<file path="src/rtl/gcn_aggregation_engine_if.sv">
// Bus between the aggregation engine and its surroundings: run control, the
// COO edge memory port, the FM*WM row port and the aggregated result.
interface gcn_aggregation_engine_if #(
    parameter int FEATURE_ROWS = 6,
    parameter int WEIGHT_COLS  = 3,
    parameter int NUM_EDGES    = 6,
    parameter int DATA_WIDTH   = 16,
    parameter int NODE_WIDTH   = (FEATURE_ROWS > 1) ? $clog2(FEATURE_ROWS) : 1,
    parameter int EDGE_WIDTH   = (NUM_EDGES > 1) ? $clog2(NUM_EDGES) : 1
);
    logic                                          start;
    logic [EDGE_WIDTH-1:0]                         coo_address;
    logic                                          coo_read_en;
    logic [NODE_WIDTH-1:0]                         coo_src;
    logic [NODE_WIDTH-1:0]                         coo_dst;
    logic [NODE_WIDTH-1:0]                         fm_wm_row_addr;
    logic                                          fm_wm_read_en;
    logic [WEIGHT_COLS*DATA_WIDTH-1:0]             fm_wm_row_data;
    logic [FEATURE_ROWS*WEIGHT_COLS*DATA_WIDTH-1:0] agg_matrix;
    logic                                          edge_error;
    logic                                          done;

    // Engine side: issues memory reads and presents the result.
    modport master (
        input  start, coo_src, coo_dst, fm_wm_row_data,
        output coo_address, coo_read_en, fm_wm_row_addr, fm_wm_read_en,
        output agg_matrix, edge_error, done
    );

    // Environment side: memories, upstream start and downstream consumer.
    modport slave (
        output start, coo_src, coo_dst, fm_wm_row_data,
        input  coo_address, coo_read_en, fm_wm_row_addr, fm_wm_read_en,
        input  agg_matrix, edge_error, done
    );
endinterface

</file>
<file path="src/rtl/gcn_aggregation_engine.sv">
// GCN aggregation stage: walks a COO edge list of an undirected graph and
// accumulates AGG = A * (FM*WM), one edge every four cycles.
//
// state      | meaning
// IDLE       | waiting for start
// CLEAR      | zero AGG, edge counter and error flag
// FETCH_EDGE | read edge memory at edge_cnt
// LATCH_EDGE | capture endpoints, read FM*WM row of src
// ADD_DST    | AGG[dst] += row(src), read FM*WM row of dst
// ADD_SRC    | AGG[src] += row(dst) unless self-loop, advance
// DONE       | result stable, held until reset
module gcn_aggregation_engine #(
    parameter int FEATURE_ROWS = 6,
    parameter int WEIGHT_COLS  = 3,
    parameter int NUM_EDGES    = 6,
    parameter int DATA_WIDTH   = 16,
    parameter int NODE_WIDTH   = (FEATURE_ROWS > 1) ? $clog2(FEATURE_ROWS) : 1,
    parameter int EDGE_WIDTH   = (NUM_EDGES > 1) ? $clog2(NUM_EDGES) : 1
) (
    input  logic                      clk,
    input  logic                      reset,
    gcn_aggregation_engine_if.master  bus
);
    typedef enum logic [2:0] {
        IDLE, CLEAR, FETCH_EDGE, LATCH_EDGE, ADD_DST, ADD_SRC, DONE
    } state_t;

    localparam logic [EDGE_WIDTH-1:0] LAST_EDGE = EDGE_WIDTH'(NUM_EDGES - 1);
    // One extra bit so the range check also works when FEATURE_ROWS is a power of two.
    localparam logic [NODE_WIDTH:0]   ROWS_EXT  = (NODE_WIDTH + 1)'(FEATURE_ROWS);

    state_t                 state, state_nxt;
    logic [EDGE_WIDTH-1:0]  edge_cnt;
    logic [NODE_WIDTH-1:0]  src_q, dst_q;
    logic                   bad_q;
    logic                   edge_error_q;
    logic [EDGE_WIDTH-1:0]  coo_addr, coo_addr_q;
    logic [NODE_WIDTH-1:0]  fm_addr, fm_addr_q;
    logic                   coo_rd, fm_rd;
    logic                   edge_oor;
    logic [DATA_WIDTH-1:0]  agg [FEATURE_ROWS][WEIGHT_COLS];
    logic [FEATURE_ROWS*WEIGHT_COLS*DATA_WIDTH-1:0] agg_flat;

    assign edge_oor = ({1'b0, bus.coo_src} >= ROWS_EXT) || ({1'b0, bus.coo_dst} >= ROWS_EXT);

    // State register.
    always_ff @(posedge clk) begin
        if (reset) state <= IDLE;
        else       state <= state_nxt;
    end

    // Next-state and memory strobes; addresses hold when not being driven.
    always_comb begin
        state_nxt = state;
        coo_rd    = 1'b0;
        fm_rd     = 1'b0;
        coo_addr  = coo_addr_q;
        fm_addr   = fm_addr_q;
        case (state)
            IDLE:       if (bus.start) state_nxt = CLEAR;
            CLEAR:      state_nxt = FETCH_EDGE;
            FETCH_EDGE: begin
                coo_rd    = 1'b1;
                coo_addr  = edge_cnt;
                state_nxt = LATCH_EDGE;
            end
            LATCH_EDGE: begin
                fm_rd     = 1'b1;
                fm_addr   = bus.coo_src;
                state_nxt = ADD_DST;
            end
            ADD_DST: begin
                fm_rd     = 1'b1;
                fm_addr   = dst_q;
                state_nxt = ADD_SRC;
            end
            ADD_SRC:    state_nxt = (edge_cnt == LAST_EDGE) ? DONE : FETCH_EDGE;
            DONE:       state_nxt = DONE;
            default:    state_nxt = IDLE;
        endcase
    end

    // Edge bookkeeping and accumulation of the fetched rows into AGG.
    always_ff @(posedge clk) begin
        if (reset) begin
            edge_cnt     <= '0;
            src_q        <= '0;
            dst_q        <= '0;
            bad_q        <= 1'b0;
            edge_error_q <= 1'b0;
            coo_addr_q   <= '0;
            fm_addr_q    <= '0;
            for (int r = 0; r < FEATURE_ROWS; r++)
                for (int c = 0; c < WEIGHT_COLS; c++)
                    agg[r][c] <= '0;
        end else begin
            coo_addr_q <= coo_addr;
            fm_addr_q  <= fm_addr;
            case (state)
                CLEAR: begin
                    edge_cnt     <= '0;
                    edge_error_q <= 1'b0;
                    for (int r = 0; r < FEATURE_ROWS; r++)
                        for (int c = 0; c < WEIGHT_COLS; c++)
                            agg[r][c] <= '0;
                end
                LATCH_EDGE: begin
                    src_q <= bus.coo_src;
                    dst_q <= bus.coo_dst;
                    bad_q <= edge_oor;
                    if (edge_oor) edge_error_q <= 1'b1;
                end
                ADD_DST: begin
                    if (!bad_q)
                        for (int r = 0; r < FEATURE_ROWS; r++)
                            if (NODE_WIDTH'(r) == dst_q)
                                for (int c = 0; c < WEIGHT_COLS; c++)
                                    agg[r][c] <= agg[r][c] + bus.fm_wm_row_data[c*DATA_WIDTH +: DATA_WIDTH];
                end
                ADD_SRC: begin
                    if (!bad_q && (src_q != dst_q))
                        for (int r = 0; r < FEATURE_ROWS; r++)
                            if (NODE_WIDTH'(r) == src_q)
                                for (int c = 0; c < WEIGHT_COLS; c++)
                                    agg[r][c] <= agg[r][c] + bus.fm_wm_row_data[c*DATA_WIDTH +: DATA_WIDTH];
                    if (edge_cnt != LAST_EDGE) edge_cnt <= edge_cnt + EDGE_WIDTH'(1);
                end
                default: ;
            endcase
        end
    end

    // Flatten AGG onto the output bus, row-major with column 0 in the LSBs.
    always_comb begin
        agg_flat = '0;
        for (int r = 0; r < FEATURE_ROWS; r++)
            for (int c = 0; c < WEIGHT_COLS; c++)
                agg_flat[(r*WEIGHT_COLS + c)*DATA_WIDTH +: DATA_WIDTH] = agg[r][c];
    end

    assign bus.coo_address    = coo_addr;
    assign bus.coo_read_en    = coo_rd;
    assign bus.fm_wm_row_addr = fm_addr;
    assign bus.fm_wm_read_en  = fm_rd;
    assign bus.agg_matrix     = agg_flat;
    assign bus.edge_error     = edge_error_q;
    assign bus.done           = (state == DONE);
endmodule

</file>
<file path="src/flat_wrapper.sv">
// flat-port wrapper written by rule: the top's interface ports become plain ports
module gcn_aggregation_engine_flat 
#(
    parameter int FEATURE_ROWS = 6,
    parameter int WEIGHT_COLS  = 3,
    parameter int NUM_EDGES    = 6,
    parameter int DATA_WIDTH   = 16,
    parameter int NODE_WIDTH   = (FEATURE_ROWS > 1) ? $clog2(FEATURE_ROWS) : 1,
    parameter int EDGE_WIDTH   = (NUM_EDGES > 1) ? $clog2(NUM_EDGES) : 1
)
  (clk, reset, bus_start, bus_coo_src, bus_coo_dst, bus_fm_wm_row_data, bus_coo_address, bus_coo_read_en, bus_fm_wm_row_addr, bus_fm_wm_read_en, bus_agg_matrix, bus_edge_error, bus_done);
  gcn_aggregation_engine_if #(.FEATURE_ROWS(FEATURE_ROWS), .WEIGHT_COLS(WEIGHT_COLS), .NUM_EDGES(NUM_EDGES), .DATA_WIDTH(DATA_WIDTH), .NODE_WIDTH(NODE_WIDTH), .EDGE_WIDTH(EDGE_WIDTH)) bus_i ();
  input  logic clk;
  input  logic reset;
  input wire logic [$bits(bus_i.start)-1:0] bus_start;
  input wire logic [$bits(bus_i.coo_src)-1:0] bus_coo_src;
  input wire logic [$bits(bus_i.coo_dst)-1:0] bus_coo_dst;
  input wire logic [$bits(bus_i.fm_wm_row_data)-1:0] bus_fm_wm_row_data;
  output wire logic [$bits(bus_i.coo_address)-1:0] bus_coo_address;
  output wire logic [$bits(bus_i.coo_read_en)-1:0] bus_coo_read_en;
  output wire logic [$bits(bus_i.fm_wm_row_addr)-1:0] bus_fm_wm_row_addr;
  output wire logic [$bits(bus_i.fm_wm_read_en)-1:0] bus_fm_wm_read_en;
  output wire logic [$bits(bus_i.agg_matrix)-1:0] bus_agg_matrix;
  output wire logic [$bits(bus_i.edge_error)-1:0] bus_edge_error;
  output wire logic [$bits(bus_i.done)-1:0] bus_done;
  assign bus_i.start = bus_start;
  assign bus_i.coo_src = bus_coo_src;
  assign bus_i.coo_dst = bus_coo_dst;
  assign bus_i.fm_wm_row_data = bus_fm_wm_row_data;
  assign bus_coo_address = bus_i.coo_address;
  assign bus_coo_read_en = bus_i.coo_read_en;
  assign bus_fm_wm_row_addr = bus_i.fm_wm_row_addr;
  assign bus_fm_wm_read_en = bus_i.fm_wm_read_en;
  assign bus_agg_matrix = bus_i.agg_matrix;
  assign bus_edge_error = bus_i.edge_error;
  assign bus_done = bus_i.done;
  gcn_aggregation_engine #(.FEATURE_ROWS(FEATURE_ROWS), .WEIGHT_COLS(WEIGHT_COLS), .NUM_EDGES(NUM_EDGES), .DATA_WIDTH(DATA_WIDTH), .NODE_WIDTH(NODE_WIDTH), .EDGE_WIDTH(EDGE_WIDTH)) u_core (.clk(clk), .reset(reset), .bus(bus_i));
endmodule
</file>
<file path="config.mk">
export PLATFORM = ihp-sg13g2
export DESIGN_NAME = gcn_aggregation_engine_flat
export DESIGN_NICKNAME = d
export VERILOG_FILES = /design/src/rtl/gcn_aggregation_engine_if.sv /design/src/rtl/gcn_aggregation_engine.sv /design/src/flat_wrapper.sv
export SDC_FILE = /design/constraint.sdc
export NUM_CORES = 1
export LEC_CHECK = 0
export BUFFER_PORTS_ARGS = -buffer_cell sg13g2_buf_2
export CELL_PAD_IN_SITES_DETAIL_PLACEMENT = 0
export CELL_PAD_IN_SITES_GLOBAL_PLACEMENT = 1
export CORE_UTILIZATION = 50
export CTS_CLUSTER_SIZE = 4
export DETAILED_ROUTE_END_ITERATION = 10
export PLACE_DENSITY = 0.85
export REMOVE_ABC_BUFFERS = 1
export SYNTH_ARGS = -nofsm -noshare
export SYNTH_HDL_FRONTEND = slang
export SYNTH_SLANG_ARGS = --single-unit
</file>
<file path="constraint.sdc">
create_clock -name clk -period 3.9 [get_ports clk]
set_input_delay 0.39 -clock clk [delete_from_list [all_inputs] [get_ports clk]]
set_output_delay 0.39 -clock clk [all_outputs]
set_load 0.01 [all_outputs]
</file>
<file path="ihp-sg13g2_excerpts/config.mk">
# Some lines of ihp-sg13g2/config.mk
# The design's config.mk overrides what is set with ?=.
export DONT_USE_CELLS += \
sg13g2_lgcp_1 \
sg13g2_sighold \
sg13g2_slgcp_1 \
sg13g2_dfrbp_2
export CORE_MARGIN ?= 17.5
export PLACE_DENSITY ?= 0.65
export MIN_ROUTING_LAYER    ?= Metal2
export MAX_ROUTING_LAYER    ?= Metal5
</file>
<file path="ihp-sg13g2_excerpts/tech.lef">
# Some lines of ihp-sg13g2/lef/sg13g2_tech.lef
LAYER Metal1
  TYPE ROUTING ;
  DIRECTION HORIZONTAL ;
  PITCH 0.42 ;
  WIDTH 0.16 ;
END Metal1
LAYER Metal2
  TYPE ROUTING ;
  DIRECTION VERTICAL ;
  PITCH 0.48 ;
  WIDTH 0.20 ;
END Metal2
LAYER Metal3
  TYPE ROUTING ;
  DIRECTION HORIZONTAL ;
  PITCH 0.42 ;
  WIDTH 0.20 ;
END Metal3
LAYER Metal4
  TYPE ROUTING ;
  DIRECTION VERTICAL ;
  PITCH 0.48 ;
  WIDTH 0.20 ;
END Metal4
LAYER Metal5
  TYPE ROUTING ;
  DIRECTION HORIZONTAL ;
  PITCH 0.42 ;
  WIDTH 0.20 ;
END Metal5
# Some lines of ihp-sg13g2/lef/sg13g2_stdcell.lef
SITE CoreSite
  CLASS CORE ;
  SIZE 0.48 BY 3.78 ;
END CoreSite
</file>
<file path="ihp-sg13g2_excerpts/setRC.tcl">
# Some lines of ihp-sg13g2/setRC.tcl
# Resistance in kohm and capacitance in pF, per um of wire. Final timing uses extracted values instead.
set_layer_rc -layer Metal2 -resistance 2.53519E-03 -capacitance 1.69121E-04
set_layer_rc -layer Metal3 -resistance 1.54329E-03 -capacitance 1.82832E-04
set_layer_rc -layer Metal4 -resistance 6.31424E-04 -capacitance 1.66454E-04
set_layer_rc -layer Metal5 -resistance 6.84051E-04 -capacitance 8.57431E-05
set_wire_rc -signal -resistance 2.07259E-03 -capacitance 1.73072E-04
set_wire_rc -clock -resistance 2.48603E-03 -capacitance 1.44812E-04
</file>
<file path="ihp-sg13g2_excerpts/cells.lib">
/* An excerpt, not the whole library; the values are those that the flow read. It holds, for a
   selection of cell families, the type with the most instances after synthesis of the first run.
   Some cells of the worst setup path after layout of the first run are included. Some of that
   path's arcs have their delay table, with only the index points near the path's slews and loads.
   The other tables are samples, cut to their first index points. Everything else is left out. */
/* ihp-sg13g2/lib/sg13g2_stdcell_typ_1p20V_25C.lib */
library (sg13g2_stdcell_typ_1p20V_25C) {
  delay_model : table_lookup;
  capacitive_load_unit (1,pf);
  leakage_power_unit : "1pW";
  time_unit : "1ns";
  voltage_unit : "1V";
  nom_temperature : 25;
  nom_voltage : 1.2;
  operating_conditions (sg13g2_stdcell_typ_1p20V_25C) {
    process : 1;
    temperature : 25;
    voltage : 1.2;
  }
  power_lut_template (POWER_7x7ds1) {
    variable_1 : input_transition_time;
    variable_2 : total_output_net_capacitance;
  }
  lu_table_template (TIMING_DELAY_7x7ds1) {
    variable_1 : input_net_transition;
    variable_2 : total_output_net_capacitance;
  }
  cell (sg13g2_buf_1) {
    area : 7.2576;
    cell_leakage_power : 110.317;
    pin (X) {
      direction : "output";
      function : "A";
      max_capacitance : 0.3;
    }
    pin (A) {
      direction : "input";
      capacitance : 0.00226339;
      rise_capacitance : 0.00229273;
      fall_capacitance : 0.00223405;
    }
  }
  cell (sg13g2_buf_2) {
    area : 9.072;
    pin (X) {
      direction : "output";
      function : "A";
      max_capacitance : 0.6;
      timing () {
        related_pin : "A";
        timing_sense : positive_unate;
        timing_type : combinational;
        cell_rise (TIMING_DELAY_7x7ds1) {
          index_1 ("0.3294, 0.6408, 1.263");
          index_2 ("0.0468, 0.078, 0.1296");
          values ( \
            "0.229717, 0.272788, 0.344359", \
            "0.287749, 0.330368, 0.401223", \
            "0.368462, 0.411913, 0.48229" \
          );
        }
      }
    }
    pin (A) {
      direction : "input";
      capacitance : 0.00261926;
      rise_capacitance : 0.002663;
      fall_capacitance : 0.00257552;
    }
  }
  cell (sg13g2_dfrbpq_1) {
    area : 48.9888;
    pin (Q) {
      direction : "output";
      function : "IQ";
      max_capacitance : 0.3;
      timing () {
        related_pin : "CLK";
        timing_sense : non_unate;
        timing_type : rising_edge;
        cell_fall (TIMING_DELAY_7x7ds1) {
          index_1 ("0.0186, 0.0966, 0.174");
          index_2 ("0.0234, 0.039");
          values ( \
            "0.209118, 0.243731", \
            "0.246853, 0.281603", \
            "0.272107, 0.306819" \
          );
        }
      }
    }
    pin (CLK) {
      direction : "input";
      capacitance : 0.00276968;
      rise_capacitance : 0.00296935;
      fall_capacitance : 0.00253673;
    }
    pin (D) {
      direction : "input";
      capacitance : 0.00141962;
      rise_capacitance : 0.00140953;
      fall_capacitance : 0.00142972;
    }
    pin (RESET_B) {
      direction : "input";
      capacitance : 0.00508666;
      rise_capacitance : 0.00509659;
      fall_capacitance : 0.00507838;
    }
    ff (IQ,IQN) {
      clear : "RESET_B'";
      clocked_on : "CLK";
      next_state : "D";
    }
  }
  cell (sg13g2_nand2_1) {
    area : 7.2576;
    cell_leakage_power : 81.2456;
    pin (Y) {
      direction : "output";
      function : "!(A*B)";
      max_capacitance : 0.3;
      timing () {
        related_pin : "B";
        timing_sense : negative_unate;
        timing_type : combinational;
        cell_fall (TIMING_DELAY_7x7ds1) {
          index_1 ("0.0966, 0.174");
          index_2 ("0.0234, 0.039, 0.0648, 0.108");
          values ( \
            "0.16506, 0.229528, 0.335047, 0.5114", \
            "0.196359, 0.264002, 0.370969, 0.547623" \
          );
        }
      }
    }
    pin (A) {
      direction : "input";
      capacitance : 0.00288593;
      rise_capacitance : 0.00292764;
      fall_capacitance : 0.00284422;
    }
    pin (B) {
      direction : "input";
      capacitance : 0.00297812;
      rise_capacitance : 0.00309603;
      fall_capacitance : 0.0028602;
    }
  }
  cell (sg13g2_nor2_1) {
    area : 7.2576;
    pin (Y) {
      direction : "output";
      function : "!(A+B)";
      max_capacitance : 0.3;
      timing () {
        related_pin : "B";
        timing_sense : negative_unate;
        timing_type : combinational;
        cell_rise (TIMING_DELAY_7x7ds1) {
          index_1 ("0.0186, 0.0966, 0.174");
          index_2 ("0.039, 0.0648, 0.108");
          values ( \
            "0.257977, 0.406183, 0.654438", \
            "0.293381, 0.442158, 0.690831", \
            "0.327929, 0.476635, 0.725244" \
          );
        }
      }
    }
    pin (A) {
      direction : "input";
      capacitance : 0.00304068;
      rise_capacitance : 0.00301218;
      fall_capacitance : 0.00306918;
    }
    pin (B) {
      direction : "input";
      capacitance : 0.00291906;
      rise_capacitance : 0.00299277;
      fall_capacitance : 0.00284534;
    }
  }
  cell (sg13g2_o21ai_1) {
    area : 9.072;
    cell_leakage_power : 126.64;
    pin (Y) {
      direction : "output";
      function : "!((A1+A2)*B1)";
      max_capacitance : 0.3;
      internal_power () {
        related_pin : "B1";
        rise_power (POWER_7x7ds1) {
          index_1 ("0.0186, 0.0966");
          index_2 ("0.001, 0.0234");
          values ( \
            "0.00172614, 0.00224959", \
            "0.00156982, 0.00200902" \
          );
        }
      }
    }
    pin (A1) {
      direction : "input";
      capacitance : 0.00337155;
      rise_capacitance : 0.00346418;
      fall_capacitance : 0.00327892;
    }
    pin (A2) {
      direction : "input";
      capacitance : 0.0033406;
      rise_capacitance : 0.00352754;
      fall_capacitance : 0.00315366;
    }
    pin (B1) {
      direction : "input";
      capacitance : 0.00320963;
      rise_capacitance : 0.00329962;
      fall_capacitance : 0.00311964;
    }
  }
}
</file>
# Yosys cells after proc, flatten, opt, wreduce, memory -nomap -nowiden
# Memories as Yosys holds them, arrays and structs flattened.
# Cells that the tools add are included.
word_totals:
  in_bits: 57
  out_inout_bits: 298
  mem_bits_rw: 288
  register_bits: 20
  mem_bits_ro: 0
  latchBits: 0
  memories: 1
mem_list:
  columns: ["name", "words", "word_bits", "read_ports", "rd_ports_with_merged_regs", "write_ports", "line", "source"]
  rows:
  - ["u_core.agg", 6, 48, 6, 0, 6, "gcn_aggregation_engine.sv:41", "logic [DATA_WIDTH-1:0] agg [FEATURE_ROWS][WEIGHT_COLS];"]
op_classes:
  reduce_logical: 11
  eq_ne: 22
  n_lt_le_gt_ge: 2
  n_mul: 0
  n_mux: 130
  add_sub_neg: 19
  bitwise: 54
  n_div: 0
  shift: 0
ops:
  columns: ["operator", "count"]
  rows:
  - ["16-bit two-way mux", 54]
  - ["16-bit adder", 18]
  - ["1-bit two-way mux", 68]
  - ["1-bit bitwise OR", 54]
  - ["3-bit one-hot mux with 7 select lines", 1]
  - ["2-bit by 3-bit equality test with 1-bit output, first input constant", 4]
  - ["3-bit equality test, first input constant", 4]
  - ["3-bit equality test, second input constant", 4]
  - ["3-bit two-way mux", 4]
  - ["3-bit one-hot mux with 2 select lines", 2]
  - ["3-bit zero test", 3]
  - ["1-bit by 3-bit equality test with 1-bit output, first input constant", 2]
  - ["3-bit by 2-bit equality test with 1-bit output, second input constant", 2]
  - ["3-bit greater-or-equal comparator, second input constant", 2]
  - ["2-bit by 1-bit != test with 1-bit output, second input constant", 2]
  - ["2-bit AND reduction", 2]
  - ["2-bit nonzero test", 2]
  - ["3-bit by 1-bit adder with 3-bit output, second input constant", 1]
  - ["3-bit by 1-bit equality test with 1-bit output, second input constant", 1]
  - ["3-bit != test", 1]
  - ["3-bit != test, second input constant", 1]
  - ["2-bit != test, second input constant", 1]
  - ["1-bit one-hot mux with 2 select lines", 1]
  - ["2-bit OR reduction", 1]
  - ["3 further kinds", 3]

# Longest topological paths before layout
# Gate-level depths: netlist of the first run.
logic_depth:
  ltp_word: 8
  ltp_mapped: 17

# Worst setup path after synthesis of the first run
# No wires, ideal clock.
synth_timing:
  kind: "input-to-reg"
  startpoint: "input bus_fm_wm_row_data[0]"
  endpoint: "memory u_core.agg[4][46] in the netlist's numbering"
  arrival_ns: 2.189
  setup_time_ns: 0.119
  t_required_ns: 3.781
  stages: 17
  path_slack_ns: 1.592
  path_cell_list: "buf_8 > a21o_1 > a221oi_1 > buf_2 > o21ai_1 > a21o_1 > a221oi_1 > buf_2 > nand3_1 > and4_1 > buf_4 > a221oi_1 > buf_2 > nand3_1 > and3_2 > or4_1 > nand3_1"
synth_rtl:
  columns: ["item", "line", "source"]
  rows:
  - ["start, declared", "flat_wrapper.sv:18", "input wire logic [$bits(bus_i.fm_wm_row_data)-1:0] bus_fm_wm_row_data;"]
  - ["end, declared", "gcn_aggregation_engine.sv:41", null]

# Use of the excerpt's cells after synthesis of the first run
synth_cells_by_type:
  columns: ["cell", "count", "area_um2"]
  rows:
  - ["o21ai_1", 512, 4644.9]
  - ["nand2_1", 479, 3476.4]
  - ["buf_1", 389, 2823.2]
  - ["dfrbpq_1", 308, 15088.6]
  - ["nor2_1", 275, 1995.8]
  - ["buf_2", 75, 680.4]
  - ["other types (30)", 1736, 18756.4]
  - ["all cells", 3774, 47465.6]

# Cell delays on the worst setup path of the routed design of the first run
# With extracted wires. A load is pins plus wire; the timer also models wire resistance, so a delay can differ from the table's value at that load.
layout_launch:
  kind: "reg-to-reg"
  launch_clk_at_ns: 0.3260
layout_arcs:
  columns: ["cell", "arc", "edge_in_out", "wire_delay_in_ns", "input_slew_ns", "fanout", "output_load_pF", "arc_delay_ns"]
  rows:
  - ["dfrbpq_1", "CLK to Q", "rise to fall", 0.0000, 0.0206, 8, 0.0324, 0.2298]
  - ["inv_1", "A to Y", "fall to rise", 0.0002, 0.1046, 7, 0.0392, 0.1768]
  - ["nand2_1", "B to Y", "rise to fall", 0.0002, 0.1673, 8, 0.0464, 0.2911]
  - ["nor4_1", "D to Y", "fall to rise", 0.0004, 0.2724, 2, 0.0066, 0.2065]
  - ["nor2b_1", "B_N to Y", "rise to rise", 0.0000, 0.2013, 3, 0.0109, 0.1908]
  - ["and2_1", "B to X", "rise to rise", 0.0001, 0.1099, 2, 0.0076, 0.1259]
  - ["a22oi_1", "A2 to Y", "rise to fall", 0.0000, 0.0447, 4, 0.0156, 0.1219]
  - ["nor2_1", "B to Y", "fall to rise", 0.0002, 0.1383, 4, 0.0680, 0.4777]
  - ["buf_2", "A to X", "rise to rise", 0.0016, 0.5639, 8, 0.0585, 0.2884]
  - ["buf_1", "A to X", "rise to rise", 0.0013, 0.1308, 6, 0.0327, 0.1843]
  - ["buf_1", "A to X", "rise to rise", 0.0010, 0.1393, 5, 0.0276, 0.1725]
  - ["a21o_1", "A1 to X", "rise to rise", 0.0004, 0.1187, 1, 0.0046, 0.1353]
  - ["a21o_1", "A2 to X", "rise to rise", 0.0000, 0.0407, 1, 0.0027, 0.0995]
layout_path_end:
  arrival_ns: 3.0320
  t_required_ns: 4.1102
  path_slack_ns: 1.0782

==> results.toml, run 1 <==
[floorplan]
tapcell_count = 0
site_row_count = 81
io-pin-count = 355
floorplan.die.width_um = 343.1
initial_core_util_pct = 50.39
core_sq_mm = 0.09421
dieHeight_um = 343.1
die_area_sq_mm = 0.1177

[layout]
diode_count = 0
post-route-cell-area_sq_mm = 0.05536
post_layout_nonfiller_instances = 4318
fin_util_pct = 58.77
design.final.nets = 4374
post_route_cells_drive_above_1_share_pct = 10.95
area_growth_pct = 16.63

[placement]
dp.final_hpwl_um = 90890
preCtsSetupSlack_ps = 1034
numPortBuffers = 354
finalWeightedCongestion = 0.5343
placedInstanceArea_sq_mm = 0.05096
post-place-cells = 4221

[power]
p_sw_mw = 1.882
cellLeakagePower_nw = 2706
post-layout-total-power_mw = 10.06
pwr_density_cell_mw_per_mm2 = 181.8
clock_power_share_pct = 49.6
power.combinational.fraction_pct = 7.0
vdd_drop_max_uv = 4954
p_int_mw = 8.179
power.switching_fraction_pct = 18.70
share_seq_of_total_power_pct = 43.4

[yosys]
synth-seq-area-share_pct = 31.79
yosys-top-cells-area = "sg13g2_dfrbpq_1 (32%), sg13g2_o21ai_1 (9.8%), sg13g2_nand2_1 (7.3%), sg13g2_xnor2_1 (6.5%), sg13g2_buf_1 (5.9%)"
ys.flop_type = "sg13g2_dfrbpq_1"
synth.avg_cell_area_sq_um = 12.58
post_synth_instance_area_sq_mm = 0.04747
synth.top_cell.area_share_pct = 31.79
ys_types = 36
netlist.top_cell.by_area = "sg13g2_dfrbpq_1"
synthCells = 3774
synth_seq_cells = 308
ys_warn_count = 1

[timing]
report.final.slew_viol_count = 0
rsz0062_at_grt = "false"
setup_total_negative_slack_ps = 0
finalSetupViolations = 0
worst_pin_slew_ps = 787.2
timing.slew.headroom_pct = 68.60
drv_fanout = 1
achievable-frequency_ghz = 0.3544
final.hold.worst_slack_ps = 246.7
post-route-worst-setup-slack_ps = 1078
period_needed_ps = 2822
timing.clock.skew_ps = 9.460
fin_crit_sh_pct = 72.35
final_hold_viol_count = 0

[worst_setup_path]
reg2regPathDepth = 12
cpLargestDelayFamily = "simple AND/OR/NAND/NOR gates"
worst-endpoint-required_ps = 4110
crit_path_start_kind = "register"
crit-reg2reg-launch = "u_core.state[1]$_SDFFE_PP0P_"
critical_path.n_buffers_inverters = 4
timing.critical_path.arrival_ps = 3030
crit_path_max_fanout = 8
timing.setup.critical_path_class = "register to register"
timing.critical_path.to_type = "register"
timing.critical_path.slowest_cell_delay_ps = 480
worst-r2r-setup-slack_ps = 1080
critical_path.cell_chain = "inv_1 -> nand2_1 -> nor4_1 -> nor2b_1 -> and2_1 -> a22oi_1 -> nor2_1 -> buf_2 -> buf_1 -> buf_1 -> a21o_1 -> a21o_1"
rr_endpoint = "u_core.agg[4][6]$_DFFE_PP_"
cell_with_the_biggest_individual_delay_on_the_critical_path = "sg13g2_nor2_1"

[cts]
cts_repair_resize_count = 0
clock_sinks = 308
clock_path_buffers = 3
ctsRootBufferMaster = "sg13g2_buf_16"
postCtsSetupRepairBufs = 0
cts.reportedPaths.clkPinSlew_ps = 20
post_cts_hold_buffer_count = 0
clkLatencyLatePin_ps = 330
cts_buffers = 94
cts_htree_levels = 4
clock_tree_from_tritoncts = "done"

[detailed_routing]
drt_drc_violations_left = 0
vias = 25942
detail_route.iter0.violations = 1655
vias_per_cell = 6.008
ant_nets = 0
detailedRoute.firstPassIterationCount = 5
finalWirelength_um = 114200
routedWlPerCell_um = 26.45

[job]
maxCapViolCount = 0

[grt]
grt_use_total_pct = 12.37
grt_start_max_net_pins = 17
grt_first_pass_wirelength_um = 171900
globalRoute.totalOverflow = 0
grt_antenna_before_repair = 0
via_count_of_the_first_global_routing_pass = 25245

[hold_path]
worst_hold_startpoint = "bus_coo_dst[0]"
min_delay_path_depth = 3
hold_path_end = "u_core.dst_q[0]$_SDFFE_PP0P_"
hold_path_class = "primary input to register"

[status]
violations = "fanout limit"
outcome = "finished with violations"
[flip-flops by register name, summed over array words and instances (netlist names)]
name and flops:
u_core.edge_cnt 3, u_core.state 3, u_core.dst_q 3, u_core.src_q 3, u_core.coo_addr_q 3, u_core.agg 288, u_core.fm_addr_q 3, u_core.bad_q 1
u_core.bus.edge_error 1
[power groups by stage]
stage          clock, mW  combinational [mW]  sequential [mW]
3_5_place_dp           0               0.695             4.40
5_1_grt             5.18               0.790             4.37
3_3_place_gp           0               0.689             4.40
4_1_cts             5.02               0.698             4.37
6_report            4.99               0.707             4.37
2_1_floorplan          0               0.397             4.39
[layout by cell type, fill, tap and decap left out, types with 2 or more instances in the layout]
cell type and instances:
sg13g2_a221oi_1 36, sg13g2_nand3_1 111, sg13g2_tiehi 308, sg13g2_and3_1 23, sg13g2_and2_1 113, sg13g2_buf_1 268, sg13g2_or2_1 114, sg13g2_nand2b_1 32
sg13g2_xnor2_1 214, sg13g2_and4_1 4, sg13g2_nand4_1 49, sg13g2_or4_1 7, sg13g2_nand2_1 479, sg13g2_nor3_1 169, sg13g2_o21ai_1 512, sg13g2_inv_1 128
sg13g2_nor2b_2 2, sg13g2_buf_16 97, sg13g2_dfrbpq_1 308, sg13g2_or3_1 45, sg13g2_a21oi_1 199, sg13g2_nor3_2 2, sg13g2_mux2_1 13, sg13g2_a21o_1 215
sg13g2_nand3b_1 33, sg13g2_nor2_1 275, sg13g2_nor2b_1 47, sg13g2_a22oi_1 72, sg13g2_xor2_1 45, sg13g2_a21oi_2 3, sg13g2_nor4_1 26, sg13g2_buf_2 365
[routing by layer]
| metal | wire length [um] | global-route usage (%) | up-vias |
|---|---|---|---|
| Metal5 | 4 | 0 | - |
| Metal4 | 4151 | 0.2438 | 2 |
| Metal3 | 52120 | 20.59 | 541 |
| Metal2 | 57930 | 29.40 | 11737 |
| Metal1 | - | - | 13662 |
[cell usage after synthesis (49+ instances only)]
library cell	count
sg13g2_and2_1	113
sg13g2_a21oi_1	199
sg13g2_nand3_1	111
sg13g2_or2_1	114
sg13g2_nor2_1	275
sg13g2_a22oi_1	72
sg13g2_xnor2_1	214
sg13g2_inv_1	128
sg13g2_dfrbpq_1	308
sg13g2_nor3_1	169
sg13g2_buf_1	389
sg13g2_nand4_1	49
sg13g2_a21o_1	215
sg13g2_buf_2	75
sg13g2_o21ai_1	512
sg13g2_nand2_1	479
[kinds of logic after synthesis]
group | after synthesis | synth area share, %
simple gates | 1533 | 27.68
compound gates | 1037 | 22.18
buf+inv | 623 | 9.916
flops | 308 | 31.79
xor+xnor | 259 | 7.920
mux | 13 | 0.4969
other cells | 1 | 0.01529
[how the worst max path moves through the flow]
stage                                             from  slack [ps]                               to  depth (start not counted)
after floorplan           u_core.state[2]$_SDFFE_PP0P_        1170  u_core.agg[4][47]$_SDFFCE_PN0P_                         11
after global placement           bus_fm_wm_row_data[2]        1020  u_core.agg[0][47]$_SDFFCE_PN0P_                         16
after detailed placement         bus_fm_wm_row_data[2]        1030  u_core.agg[2][46]$_SDFFCE_PN0P_                         16
after CTS                 u_core.state[1]$_SDFFE_PP0P_        1030       u_core.agg[4][4]$_DFFE_PP_                         12
after global routing      u_core.state[1]$_SDFFE_PP0P_         780       u_core.agg[4][6]$_DFFE_PP_                         12
final                     u_core.state[1]$_SDFFE_PP0P_        1080       u_core.agg[4][6]$_DFFE_PP_                         12
[area by class of cell]
type | instances | area [sq um]
multi-input combinational | 2842 | 27670
fill | 5378 | 38840
clock buffer | 97 | 4400
sequential | 308 | 15090
tie | 308 | 2235
inverter | 129 | 704.0
timing repair buffer | 634 | 5271
[worst min-delay path, cell delays in order]
cell            delay [ps]
sg13g2_buf_2            60
sg13g2_nand2_1          30
sg13g2_a21oi_1          50
No activity file was read; power rests on OpenSTA's default activity.
==> inputs of run 2 (changes only) <==
- ABC_AREA: default -> 1
- CORE_UTILIZATION: 50 -> 45
- PLACE_DENSITY: 0.85 -> 0.8
- clock period: 3.9 -> 2.6 ns (I/O delays scaled with it)
==> run 2 against run 1 <==
The run still ends with fanout limit unresolved; count of clock-buffer cells in the layout is the same; sequential power grew 49%; clock power grew 50%; synthesized area shrank 14%; wire length shrank 11%; non-clock buffer count shrank 148; critical path depth grew 8; via count shrank 14%; combinational power grew 25%; clock skew grew 7.4 ps; synthesized cell count shrank 9.8%; largest cell class unchanged.
==> results.toml, run 2 <==
[detailed_routing]
finalWirelength_um = 101900
detail_route.iter0.violations = 1102
drt_drc_violations_left = 0
wl_metal2_um = 53120
vias_per_cell = 5.389
routedWlPerCell_um = 24.53
metal4_routed_wirelength_um = 3486
vias = 22377
ant_nets = 0
route.metal3.wl_um = 45250
detailedRoute.firstPassIterationCount = 5

[worst_setup_path]
cell_with_the_biggest_individual_delay_on_the_critical_path = "sg13g2_dfrbpq_1"
worst-endpoint-required_ps = 2820
timing.critical_path.to_type = "register"
worst-r2r-setup-slack_ps = 520
timing.critical_path.slowest_cell_delay_ps = 210
timing.critical_path.arrival_ps = 2300
crit_path_max_fanout = 4
cpLargestDelayFamily = "simple AND/OR/NAND/NOR gates"
critical_path.n_buffers_inverters = 0
rr_endpoint = "u_core.agg[4][47]$_SDFFCE_PN0P_"
worstSetupStartpoint = "u_core.agg[4][32]$_SDFFCE_PN0P_"
reg2regPathDepth = 20
crit-reg2reg-launch = "u_core.agg[4][32]$_SDFFCE_PN0P_"
crit_path_start_kind = "register"
critical_path.cell_chain = "nand2_2 -> o21ai_1 -> nand2_2 -> nand2_2 -> nand2_2 -> nand3_1 -> nand3_1 -> nand3_1 -> nand3_1 -> nand2_2 -> nand3_1 -> nand2_2 -> nand3_1 -> nand2_2 -> nand3_1 -> nand2_2 -> nand2_1 -> nand2_1 -> nand3_1 -> nand2_1"
timing.setup.critical_path_class = "register to register"

[cts]
postCtsSetupRepairBufs = 0
clkLatencyLatePin_ps = 350
ctsRootBufferMaster = "sg13g2_buf_16"
clock_tree_from_tritoncts = "done"
cts.reportedPaths.clkPinSlew_ps = 20
clock_path_buffers = 3
clock_sinks = 308
cts_buffers = 94
cts_htree_levels = 4
cts_repair_resize_count = 0
post_cts_hold_buffer_count = 0

[timing]
worst_pin_slew_ps = 433.6
timing.clock.skew_ps = 16.90
report.final.slew_viol_count = 0
final.hold.worst_slack_ps = 113.1
finalSetupViolations = 0
fin_crit_sh_pct = 79.82
final_hold_viol_count = 0
post-route-worst-setup-slack_ps = 524.7
achievable-frequency_ghz = 0.4819
drv_fanout = 1
period_needed_ps = 2075
setup_total_negative_slack_ps = 0
rsz0062_at_grt = "false"
timing.slew.headroom_pct = 82.71

[layout]
diode_count = 0
final_common_cell = "sg13g2_nand2_1"
largest_register_ffs = 288
design.final.nets = 4208
final.fill_count = 5412
post-route-cell-area_sq_mm = 0.05038
top_register = "u_core.agg"
area_growth_pct = 23.03
post_route_cells_drive_above_1_share_pct = 16.59
mostFrequentLayoutCells = "sg13g2_nand2_1 (987), sg13g2_inv_1 (455), sg13g2_buf_2 (369)"

[hold_path]
hold_path_end = "u_core.src_q[0]$_SDFFE_PP0P_"
hold_path_class = "primary input to register"
min_delay_path_depth = 3
worst_hold_startpoint = "bus_coo_src[0]"

[grt]
via_count_of_the_first_global_routing_pass = 21669
grt_antenna_before_repair = 0
grt_use_total_pct = 11.64
grt_start_max_net_pins = 17
grt_first_pass_wirelength_um = 151600
globalRoute.totalOverflow = 0

[yosys]
netlist.top_cell.by_area = "sg13g2_dfrbpq_1"
synthMostInstantiatedCell = "sg13g2_nand2_1"
ys.flop_type = "sg13g2_dfrbpq_1"
synth-seq-area-share_pct = 36.84
ys_warn_count = 1
synth_commonest_cells = "sg13g2_nand2_1 (987), sg13g2_inv_1 (455), sg13g2_o21ai_1 (320)"
synth.avg_cell_area_sq_um = 12.03
synth_seq_cells = 308
synth.top_cell.area_share_pct = 36.84
yosys-top-cells-area = "sg13g2_dfrbpq_1 (37%), sg13g2_nand2_1 (17%), sg13g2_o21ai_1 (7.1%), sg13g2_nand3_1 (7.0%), sg13g2_inv_1 (6.0%)"
post_synth_instance_area_sq_mm = 0.04095
synthCells = 3404
ys_types = 30

[floorplan]
initial_core_util_pct = 45.57
dieHeight_um = 336.7
core_sq_mm = 0.08987
floorplan.die.width_um = 336.7
tapcell_count = 0
io-pin-count = 355
die_area_sq_mm = 0.1133
site_row_count = 79

[job]
maxCapViolCount = 0

[placement]
placedInstanceArea_sq_mm = 0.04598
dp.final_hpwl_um = 81500
preCtsSetupSlack_ps = 282.5
finalWeightedCongestion = 0.5307
numPortBuffers = 354

[power]
post-layout-total-power_mw = 14.89
cellLeakagePower_nw = 2716
vdd_drop_max_uv = 10320
pwr_density_cell_mw_per_mm2 = 295.4

[status]
outcome = "finished with violations"
violations = "fanout limit"
==> run 2: changes by cell type in the layout (fill, tap and decap cells not counted), moves of 103 or more <==
cell / change
sg13g2_nand2_1: +508
sg13g2_a21o_1: -201
sg13g2_buf_1: -160
sg13g2_inv_1: +327
sg13g2_o21ai_1: -192
sg13g2_nor2_1: -103
sg13g2_nand2_2: +175
sg13g2_xnor2_1: -203
sg13g2_nand3_1: +207
sg13g2_nor3_1: -169
sg13g2_or2_1: -109
==> run 2: logic make-up (layout without fill, tap and decap cells) <==
group                     Yosys count  count (layout)  share of synthesized area, %
and+or+nand+nor                  1898            1898                         38.78
buffers and inverters             600            1041                         9.752
AOI/OAI and AO/OA                 509             509                         11.48
DFF                               308             308                         36.84
xor gates and xnor gates           88              88                         3.119
other                               1             308                       0.01772
==> run 2: report_power, final <==
group	internal [mW]	total, mW	switching (mW)
logic	0.262	0.883	0.621
clock network	5.39	7.48	2.08
registers	6.50	6.52	0.0291
==> run 2: worst max-delay path by stage <==
stage	endpoint	slack, ps	cells past startpoint
after global placement	u_core.agg[2][31]$_SDFFCE_PN0P_	330	22
after CTS	u_core.agg[4][11]$_DFFE_PP_	500	10
after detailed placement	u_core.agg[2][31]$_SDFFCE_PN0P_	280	22
after global routing	u_core.agg[4][12]$_DFFE_PP_	250	10
after floorplan	u_core.agg[1][10]$_SDFFCE_PN0P_	450	9
final	u_core.agg[4][47]$_SDFFCE_PN0P_	520	20
==> run 2: metal layers <==
metal   global-route usage (%)  share of wire [%]  up-vias
Metal1                       -                  -    12164
Metal2                   28.24                 52     9846
Metal3                   18.80                 44      367
Metal4                  0.3770                3.4        0
Metal5                       0                  0        -
==> run 2: worst min-delay path, stage by stage <==
cell and delay, ps:
sg13g2_buf_2 60, sg13g2_nand2_1 40, sg13g2_a21oi_1 50
==> run 2: stage by stage <==
stage / instances / utilization (%)
after floorplan: 3569 / -
after global placement: 4055 / 51.17
after detailed placement: 4055 / 51.17
after CTS: 4152 / 56.06
after global routing: 4152 / 56.06
final: 4152 / 56.06
==> run 2: final cells by class <==
| class | instances | area (sq um) | area share, % |
|---|---|---|---|
| clock buffer | 97 | 4400 | 8.733 |
| timing repair buffer | 486 | 4298 | 8.531 |
| multi-input combinational | 2495 | 21860 | 43.39 |
| inverter | 458 | 2498 | 4.959 |
| tie | 308 | 2235 | 4.437 |
| sequential | 308 | 15090 | 29.95 |
==> inputs of run 3 (changes only) <==
- CORE_UTILIZATION: 45 -> 40
- PLACE_DENSITY: 0.8 -> 0.75
- clock period: 2.6 -> 1.7 ns (I/O delays scaled with it)
==> run 3 against run 2 <==
Critical endpoint is now u_core.agg[0][34]$_SDFFCE_PN0P_; worst setup slack worse by 850 ps; power up 55%; largest power group unchanged; core utilization up 1.7 points; first-iteration DRC count up 6.7%; critical path depth up 3; count of clock-buffer cells in the layout unchanged; the flow finishes with violations (fanout limit, setup timing); largest cell class unchanged; highest routed layer is now Metal5.
==> results.toml, run 3 (synthesis results as in run 2) <==
[status]
outcome = "finished with violations"
violations = "fanout limit, setup timing"

[power]
power.switching_fraction_pct = 18.66
p_sw_mw = 4.315
pwr_density_cell_mw_per_mm2 = 394.6
p_int_mw = 18.81
post-layout-total-power_mw = 23.13
share_seq_of_total_power_pct = 43.1
vdd_drop_max_uv = 15770
power.combinational.fraction_pct = 7.3
cellLeakagePower_nw = 2999
clock_power_share_pct = 49.6

[worst_setup_path]
timing.setup.critical_path_class = "register to register"
critical_path.n_buffers_inverters = 19
timing.critical_path.arrival_ps = 2220
rr_endpoint = "u_core.agg[0][34]$_SDFFCE_PN0P_"
timing.critical_path.slowest_cell_delay_ps = 200
worst-r2r-setup-slack_ps = -330
most_used_cell_cp = "sg13g2_buf_1"
crit-reg2reg-launch = "u_core.agg[0][33]$_SDFFCE_PN0P_"
worstSetupStartpoint = "u_core.agg[0][33]$_SDFFCE_PN0P_"
critical_path.endpoint = "u_core.agg[0][34]$_SDFFCE_PN0P_"
cpLargestDelayFamily = "buffers and inverters"
crit_path_max_fanout = 3
reg2regPathDepth = 23
path_depth = 23
cell_with_the_biggest_individual_delay_on_the_critical_path = "sg13g2_dfrbpq_2"
crit_path_start_kind = "register"
worst-endpoint-required_ps = 1900
timing.critical_path.to_type = "register"
critical_path.cell_chain = "nor2_1 -> o21ai_1 -> buf_1 -> buf_1 -> buf_1 -> buf_1 -> buf_1 -> buf_1 -> buf_1 -> buf_2 -> buf_8 -> buf_1 -> buf_1 -> buf_1 -> buf_2 -> buf_2 -> buf_2 -> buf_2 -> buf_2 -> buf_2 -> buf_1 -> nor2_1 -> o21ai_1"

[grt]
globalRoutemetal3Util_pct = 20.30
globalRoute.totalOverflow = 0
grt_use_total_pct = 11.90
grtUsagemetal2_pct = 27.57
metal4_capacity_usage_during_global_routing_pct = 0.3719
grt_start_max_net_pins = 17
grt_antenna_before_repair = 0
gr-max-usage-layer = "Metal2"
via_count_of_the_first_global_routing_pass = 25142
grt_first_pass_wirelength_um = 174600

[floorplan]
initial_core_util_pct = 40.35
dieHeight_um = 355.0
site_row_count = 84
die_area_sq_mm = 0.1260
tapcell_count = 0
floorplan.die.width_um = 355.0
core_sq_mm = 0.1015
io-pin-count = 355

[layout]
final.fill_count = 6089
diode_count = 0
post_route_cells_drive_above_1_share_pct = 19.14
area_growth_pct = 43.16
final_common_cell = "sg13g2_nand2_1"
design.final.nets = 5135
largest_register_ffs = 288
mostFrequentLayoutCells = "sg13g2_nand2_1 (918), sg13g2_buf_1 (912), sg13g2_inv_1 (451)"
post_layout_nonfiller_instances = 5079
top_register = "u_core.agg"

[detailed_routing]
finalWirelength_um = 114500
detailedRoute.firstPassIterationCount = 5
ant_nets = 0
vias = 25227
detail_route.iter0.violations = 1176
routedWlPerCell_um = 22.54
drt_drc_violations_left = 0
vias_per_cell = 4.967

[timing]
timing.slew.headroom_pct = 87.41
achievable-frequency_ghz = 0.4929
timing.clock.skew_ps = 9.853
report.final.slew_viol_count = 0
final_hold_viol_count = 0
finalSetupViolations = 79
fin_crit_sh_pct = 119.4
worst_pin_slew_ps = 315.8
post-route-worst-setup-slack_ps = -329.0
drv_fanout = 1
rsz0062_at_grt = "true"
period_needed_ps = 2029

[placement]
finalWeightedCongestion = 0.5506
numPortBuffers = 354
preCtsSetupSlack_ps = -364.7
post-place-cells = 4553
dp.final_hpwl_um = 87960

[cts]
cts.reportedPaths.clkPinSlew_ps = 20
clock_path_buffers = 3
ctsRootBufferMaster = "sg13g2_buf_16"
clock_sinks = 308
clkLatencyLatePin_ps = 340
cts_buffers = 94
cts_htree_levels = 4
clock_tree_from_tritoncts = "done"

[hold_path]
hold_path_class = "primary input to register"

[job]
maxCapViolCount = 0
## run 3: worst min-delay path by stage
stage | cells past startpoint | to | slack, ps | from
2_1_floorplan | 1 | u_core.fm_addr_q[0]$_SDFF_PP0_ | 220 | reset
3_3_place_gp | 2 | u_core.bus.edge_error$_SDFFE_PP0P_ | 270 | u_core.bus.edge_error$_SDFFE_PP0P_
3_5_place_dp | 2 | u_core.bus.edge_error$_SDFFE_PP0P_ | 280 | u_core.bus.edge_error$_SDFFE_PP0P_
4_1_cts | 3 | u_core.dst_q[2]$_SDFFE_PP0P_ | 3 | bus_coo_dst[2]
5_1_grt | 3 | u_core.dst_q[2]$_SDFFE_PP0P_ | 20 | bus_coo_dst[2]
6_report | 3 | u_core.dst_q[2]$_SDFFE_PP0P_ | 60 | bus_coo_dst[2]
## run 3: layout make-up
class	instances	area (sq um)	area share, %
repair buffers	1413	11950	20.39
multi-input cells	2495	22380	38.18
inverters	458	2506	4.274
tie cells	308	2235	3.813
flip-flops and latches	308	15150	25.84
clock buffers	97	4400	7.505
## run 3: metrics by stage
stage,setup TNS (ps),util (%),hold WS [ps],cell area (sq um)
finish,-9864,57.76,60.11,58630
global route,-24990,57.76,24.26,58630
CTS,-9956,58.20,3.154,59080
detailed placement,-20760,49.56,278.9,50300
global placement,-17700,49.56,274.4,50300
floorplan,-84060,-,222.7,41690
## run 3: tightest hold or removal path, cell delays in order
cell and delay (ps):
sg13g2_buf_2 60, sg13g2_o21ai_1 90, sg13g2_a21oi_1 30
## run 3: metal layers
layer,share of wire [%],routed length (um),up-vias
Metal4,2.6,2938,3
Metal3,47,54090,436
Metal2,50,57460,10747
Metal5,0.0044,5,-
Metal1,-,-,14041
## run 3: power by group through the flow
| stage | sequential, mW | combinational (mW) | clock, mW |
|---|---|---|---|
| finish | 9.98 | 1.68 | 11.5 |
| global route | 9.98 | 1.89 | 11.9 |
| CTS | 9.97 | 1.65 | 11.5 |
| detailed placement | 10.0 | 1.57 | 0 |
| global placement | 10.0 | 1.55 | 0 |
| floorplan | 10.0 | 0.760 | 0 |
## run 3: what timing repair did
| action | 4_1_cts | 5_1_grt |
|---|---|---|
| hold buffers | 5 | 0 |
| pin swaps | 71 | 121 |
| resized for setup | 87 | 131 |
| setup buffers | 553 | 142 |
| cloned | 0 | 0 |
| setup endpoints to repair | 77 | 246 |
| hold endpoints to repair | 8 | 0 |
